[src/rtl/thor2024_regfile_wrarb.sv]
// thor2024_regfile_wrarb: round-robin shared write port for the register-file RAM with zero-fill sweep.
// Optional macro THOR2024_WRARB_R0_PROTECT_EN: suppresses RUN-mode writes to address 0 so register 0 stays zero.
module thor2024_regfile_wrarb #(
    parameter  int WID  = 64,
    parameter  int DEP  = 256,
    parameter  int NREQ = 3,
    localparam int AW   = $clog2(DEP),
    localparam int BW   = WID / 8,
    localparam int PW   = $clog2(NREQ)
) (
    input  logic                clk,
    input  logic                rst_n,
    input  logic                clear_req,
    output logic                busy,
    input  logic [NREQ-1:0]     req_valid,
    output logic [NREQ-1:0]     req_ready,
    input  logic [NREQ*AW-1:0]  req_addr,
    input  logic [NREQ*WID-1:0] req_data,
    input  logic [NREQ*BW-1:0]  req_be,
    output logic                ram_ena,
    output logic [BW-1:0]       ram_wea,
    output logic [AW-1:0]       ram_addra,
    output logic [WID-1:0]      ram_dina
);

`ifdef THOR2024_WRARB_R0_PROTECT_EN
    localparam bit R0P = 1'b1;
`else
    localparam bit R0P = 1'b0;
`endif

    typedef enum logic {CLEAR = 1'b0, RUN = 1'b1} state_t;

    state_t         state_q, state_d;
    logic [AW-1:0]  clr_addr_q, clr_addr_d;
    logic [PW-1:0]  rr_ptr_q, rr_ptr_d;
    logic           ena_q, ena_d;
    logic [BW-1:0]  wea_q, wea_d;
    logic [AW-1:0]  addra_q, addra_d;
    logic [WID-1:0] dina_q, dina_d;

    logic [NREQ-1:0] rot;
    logic            any;
    logic [PW-1:0]   off;
    logic [PW:0]     sum;
    logic [PW-1:0]   win;
    logic            gnt;
    logic            wr_en;
    logic [AW-1:0]   g_addr;
    logic [WID-1:0]  g_data;
    logic [BW-1:0]   g_be;

    // Round-robin pick: rotate valids so rr_ptr sits at bit 0, take the lowest set bit, rotate back.
    always_comb begin
        rot = NREQ'({req_valid, req_valid} >> rr_ptr_q);
        any = 1'b0;
        off = '0;
        for (int k = NREQ - 1; k >= 0; k--) begin
            if (rot[k]) begin
                any = 1'b1;
                off = PW'(k);
            end
        end
        sum = {1'b0, rr_ptr_q} + {1'b0, off};
        win = sum >= (PW + 1)'(NREQ) ? PW'(sum - (PW + 1)'(NREQ)) : PW'(sum);
        gnt = state_q == RUN && !clear_req && any;
        req_ready = gnt ? NREQ'(1) << win : '0;
        g_addr = req_addr[int'(win) * AW +: AW];
        g_data = req_data[int'(win) * WID +: WID];
        g_be = req_be[int'(win) * BW +: BW];
        wr_en = gnt && !(R0P && g_addr == '0);
    end

    // Next state and next registered RAM-port values for the sweep and run modes.
    always_comb begin
        state_d = state_q;
        clr_addr_d = clr_addr_q;
        rr_ptr_d = rr_ptr_q;
        ena_d = 1'b0;
        wea_d = '0;
        addra_d = addra_q;
        dina_d = dina_q;
        if (state_q == CLEAR) begin
            ena_d = 1'b1;
            wea_d = '1;
            addra_d = clr_addr_q;
            dina_d = '0;
            clr_addr_d = clr_addr_q + 1'b1;
            state_d = clr_addr_q == AW'(DEP - 1) ? RUN : CLEAR;
        end else if (clear_req) begin
            state_d = CLEAR;
            clr_addr_d = '0;
        end else if (gnt) begin
            rr_ptr_d = win == PW'(NREQ - 1) ? '0 : win + 1'b1;
            ena_d = wr_en;
            wea_d = wr_en ? g_be : '0;
            addra_d = wr_en ? g_addr : addra_q;
            dina_d = wr_en ? g_data : dina_q;
        end
    end

    // State and RAM-port registers; reset restarts the sweep from address 0.
    always_ff @(posedge clk) begin
        if (!rst_n) begin
            state_q <= CLEAR;
            clr_addr_q <= '0;
            rr_ptr_q <= '0;
            ena_q <= 1'b0;
            wea_q <= '0;
            addra_q <= '0;
            dina_q <= '0;
        end else begin
            state_q <= state_d;
            clr_addr_q <= clr_addr_d;
            rr_ptr_q <= rr_ptr_d;
            ena_q <= ena_d;
            wea_q <= wea_d;
            addra_q <= addra_d;
            dina_q <= dina_d;
        end
    end

    assign busy = state_q == CLEAR;
    assign ram_ena = ena_q;
    assign ram_wea = wea_q;
    assign ram_addra = addra_q;
    assign ram_dina = dina_q;

endmodule

[config.mk]
export PLATFORM = asap7
export DESIGN_NAME = thor2024_regfile_wrarb
export DESIGN_NICKNAME = d
export VERILOG_FILES = /design/src/rtl/thor2024_regfile_wrarb.sv
export SDC_FILE = /design/constraint.sdc
export NUM_CORES = 1
export LEC_CHECK = 0
export BUFFER_PORTS_ARGS = -buffer_cell BUFx2_ASAP7_75t_R
export CORE_AREA = 2 2 17.9 14.2
export CORNER = WC
export CTS_BUF_LIST = BUFx16f_ASAP7_75t_R
export DETAILED_ROUTE_END_ITERATION = 6
export DIE_AREA = 0 0 19.9 16.2
export GPL_TIMING_DRIVEN = 0
export HOLD_SLACK_MARGIN = 10.0
export PLACE_DENSITY = 0.81
export SLEW_MARGIN = 30
export SYNTH_ARGS = -nofsm -noshare
export SYNTH_HDL_FRONTEND = slang
export SYNTH_SLANG_ARGS = --single-unit
export TNS_END_PERCENT = 100
[constraint.sdc]
# times in ps, capacitances in fF
create_clock -name clk -period 530 [get_ports clk]
set_clock_uncertainty 20 [all_clocks]
set_input_delay 26.5 -clock clk [delete_from_list [all_inputs] [get_ports clk]]
set_output_delay 26.5 -clock clk [all_outputs]
set_load 1 [all_outputs]
==> impl_metrics.json <==
{
  "grt_util_all_layers": 0.115,
  "rows": 44,
  "synthXorXnorAreaFrac": 0.00350,
  "setup_viol_count_final": 0,
  "rsz0062_at_grt": "false",
  "die_x_microns": 19.9,
  "ff2ff_path_depth": 7,
  "clkTransAtPathRegs_ps": 17,
  "worstHoldPathCells": 3,
  "hold_class": "in -> reg",
  "synth_compound_area_frac": 0.342,
  "fin_setup_tns_ps": 0,
  "fillers": 1041,
  "drc": 0,
  "dp_slack_ps": 36.6,
  "max_cap_violations": 0,
  "drive_gt1_frac": 0.636,
  "final_hold_viol_count": 0,
  "area_growth_pct": 34.2,
  "cp-end-kind": "output pin",
  "multi_input_area_sq_um": 53.0,
  "syn_area_per_cell_sq_um": 0.122,
  "gp_congestion": 0.599,
  "hold_path_startpoint": "rst_n",
  "overflow": 0,
  "routed_wl_mm": 3.28,
  "top_usage_layer": "M2",
  "dr.pass1.iters": 4,
  "via_count": 9042,
  "h-tree-depth": 3,
  "cts.sinks": 92,
  "syn_inst": 752,
  "wl_m2_mm": 1.11,
  "dieArea_sq_um": 322,
  "synthAdderAreaFrac": 0,
  "cts_tree": "built",
  "drt_iter0_markers": 173,
  "antenna_left": 0,
  "criticalPathCategory": "reg -> out",
  "status": "complete, no violations",
  "io_buffers": 327,
  "ys_types": 34,
  "num-nets-final": 1351,
  "use_m3": 0.191,
  "grt_pass1_wl_mm": 4.64,
  "hpwl_mm": 2.65,
  "cts_max_path_buffers": 2,
  "seq_area_frac_synth": 0.293,
  "wl_per_cell_microns": 2.74,
  "seqCellArea_sq_um": 26.8,
  "fin_util": 0.654,
  "m4_usage": 0.0698,
  "yosys_warnings": 1,
  "cp_max_fo": 10,
  "synthesis.nets": 998,
  "synth_comb_area_leader": "compound AO/OA/AOI/OAI gates",
  "design_area_sq_um": 123,
  "cp.arrival_ps": 466,
  "numCtsBuffers": 9,
  "ir_drop_v": 0.00251,
  "clock.fmax_ghz": 1.95,
  "powerDensity_nw_per_um2": 3220,
  "p_leak_uw": 1.87,
  "wl_m4_microns": 601,
  "start_util": 0.488,
  "startpoint_type": "flop",
  "r2r_slack_ps": 56,
  "drv_slew": 0,
  "num_antenna_cells": 0,
  "fp.dieH_microns": 16.2,
  "root_buffer": "BUFx16f",
  "r2r-end": "ram_addra[4]$_SDFFE_PN0P_",
  "vias_per_cell": 7.55,
  "worst_pin_slew_ps": 100,
  "m3_length_mm": 1.26,
  "clk_latency_ps": 67,
  "grt_pass1_vias": 8225,
  "crit_required_ps": 484,
  "grt_max_degree": 15,
  "fin_ws_ps": 17.2,
  "r2r-start": "rr_ptr_q[0]$_SDFFE_PN0P_",
  "grtUsagem2": 0.249,
  "min_to": "clr_addr_q[6]$_SDFFE_PN0P_",
  "ys_seq_elements": 92,
  "period_needed_ps": 513,
  "maxSlewHeadroom": 0.687,
  "yosys.area_share.simple": 0.231,
  "core_sq_um": 188,
  "place_area_sq_um": 118,
  "io_pins": 331,
  "period_share": 0.968,
  "synth_area_sq_um": 91.6
}
[cell usage after synthesis, drive strengths merged]
cell	n	area [sq um]
AND4	11	1.12
NAND2	5	0.437
AO32	5	0.583
BUF	86	7.89
OR2	4	0.350
OR3	14	1.24
OA31	12	2.62
DFFHQN	92	26.8
AO211	1	0.233
OA21	75	7.65
AOI211	3	0.525
NOR2	7	0.612
INV	93	4.08
OR4	79	8.06
AND2	84	7.41
AOI21	2	0.233
AO221	3	0.437
OA211	79	9.21
NOR3	3	0.744
OR5	2	0.233
AO22	64	8.40
XNOR2	2	0.321
AO21	11	0.977
AND3	11	0.962
OAI21	4	0.467
[routing by layer]
layer  vias to the layer above  share of wire
M1                        3431              -
M2                        4594           0.34
M3                         821           0.38
M4                         194           0.18
M5                           2          0.094
M6                           0              0
M7                           -              0
[how the worst max path moves through the flow]
stage / from / endpoint / slack [ps] / cells after the start
after floorplan: state_q$_SDFF_PN0_ / ram_dina[20]$_SDFFE_PN0P_ / 86 / 8
after global placement: state_q$_SDFF_PN0_ / ram_wea[1]$_SDFF_PN0_ / 38 / 6
after detailed placement: state_q$_SDFF_PN0_ / ram_wea[1]$_SDFF_PN0_ / 37 / 6
after CTS: rr_ptr_q[0]$_SDFFE_PN0P_ / req_ready[0] / 3 / 7
after global routing: state_q$_SDFF_PN0_ / req_ready[0] / 3 / 8
final: state_q$_SDFF_PN0_ / req_ready[0] / 17 / 8
[worst max-delay path, cell delays in order, from the launching register on]
cell,delay (ps)
DFFHQNx1,91
BUFx6f,44
OR3x1,44
BUFx3,40
AOI211x1,37
BUFx6f,46
BUFx6f,35
AND2x4,30
BUFx2,28
[state kept, by name, indices dropped and copies added, names as in the netlist]
name / flops
clr_addr_q: 8
state_q: 1
rr_ptr_q: 2
ram_addra: 8
ram_dina: 64
ram_ena: 1
ram_wea: 8
[power breakdown]
group          total (uW)  internal (uW)  switching, uW
combinational        61.6           36.6           23.4
clock                 169            104           64.9
sequential            165            164          0.971
total                 396            304           89.3
[area by class of cell]
type / count / area share
Inverter: 93 / 0.0332
Sequential cell: 92 / 0.218
Clock inverter: 6 / 0.00296
Multi-Input combinational cell: 481 / 0.431
Buffer: 85 / 0.0644
Tap cell: 88 / 0.0209
Timing Repair Buffer: 343 / 0.203
Clock buffer: 10 / 0.0261
[through the flow]
| stage | hold WS, ps | total power (uW) | instances |
|---|---|---|---|
| floorplan | 45.0 | 200 | 752 |
| global placement | 71.7 | 229 | 1167 |
| detailed placement | 72.1 | 229 | 1167 |
| CTS | 11.6 | 396 | 1193 |
| global route | 14.0 | 403 | 1198 |
| finish | 14.0 | 396 | 1198 |
[cells in the final DEF (no fill, tap or decap)]
cell type,Yosys,final
BUFx2,61,402
INVx1,92,94
DFFHQNx1,92,92
AND2x2,83,83
OA211x2,79,79
OR4x1,79,79
OA21x2,75,75
AO22x1,64,64
OR3x1,13,12
OA31x2,12,12
BUFx6f,9,11
AND3x1,11,11
BUFx3,11,11
AND4x1,11,11
AO21x1,10,10
BUFx16f,0,10
NOR2x1,7,7
NAND2x1,5,5
AO32x1,5,5
INVx2,1,4
OR2x2,4,4
OAI21x1,4,4
BUFx12f,4,4
NOR3x2,2,3
AOI211x1,3,3
AO221x1,3,3
OR3x2,1,2
XNOR2x2,2,2
AOI21x1,2,2
OR5x1,2,2
AO211x2,1,1
AND2x4,1,1
AO21x2,1,1
INVx5,0,1
[timing repair]
item                       4_1_cts  5_1_grt
pin swaps                        0        2
setup buffers                    1        6
setup endpoints to repair        3        2
hold endpoints to repair         9        0
hold buffers                     9        0
resized for setup                2        4
[kinds of logic (layout without fill, tap and decap cells)]
logic type,after synthesis,after routing
AOI/OAI and AO/OA,259,259
buffers and inverters,179,537
and+or+nand+nor,220,220
DFF,92,92
xor gates and xnor gates,2,2
No activity file was read; power rests on OpenSTA's default activity.
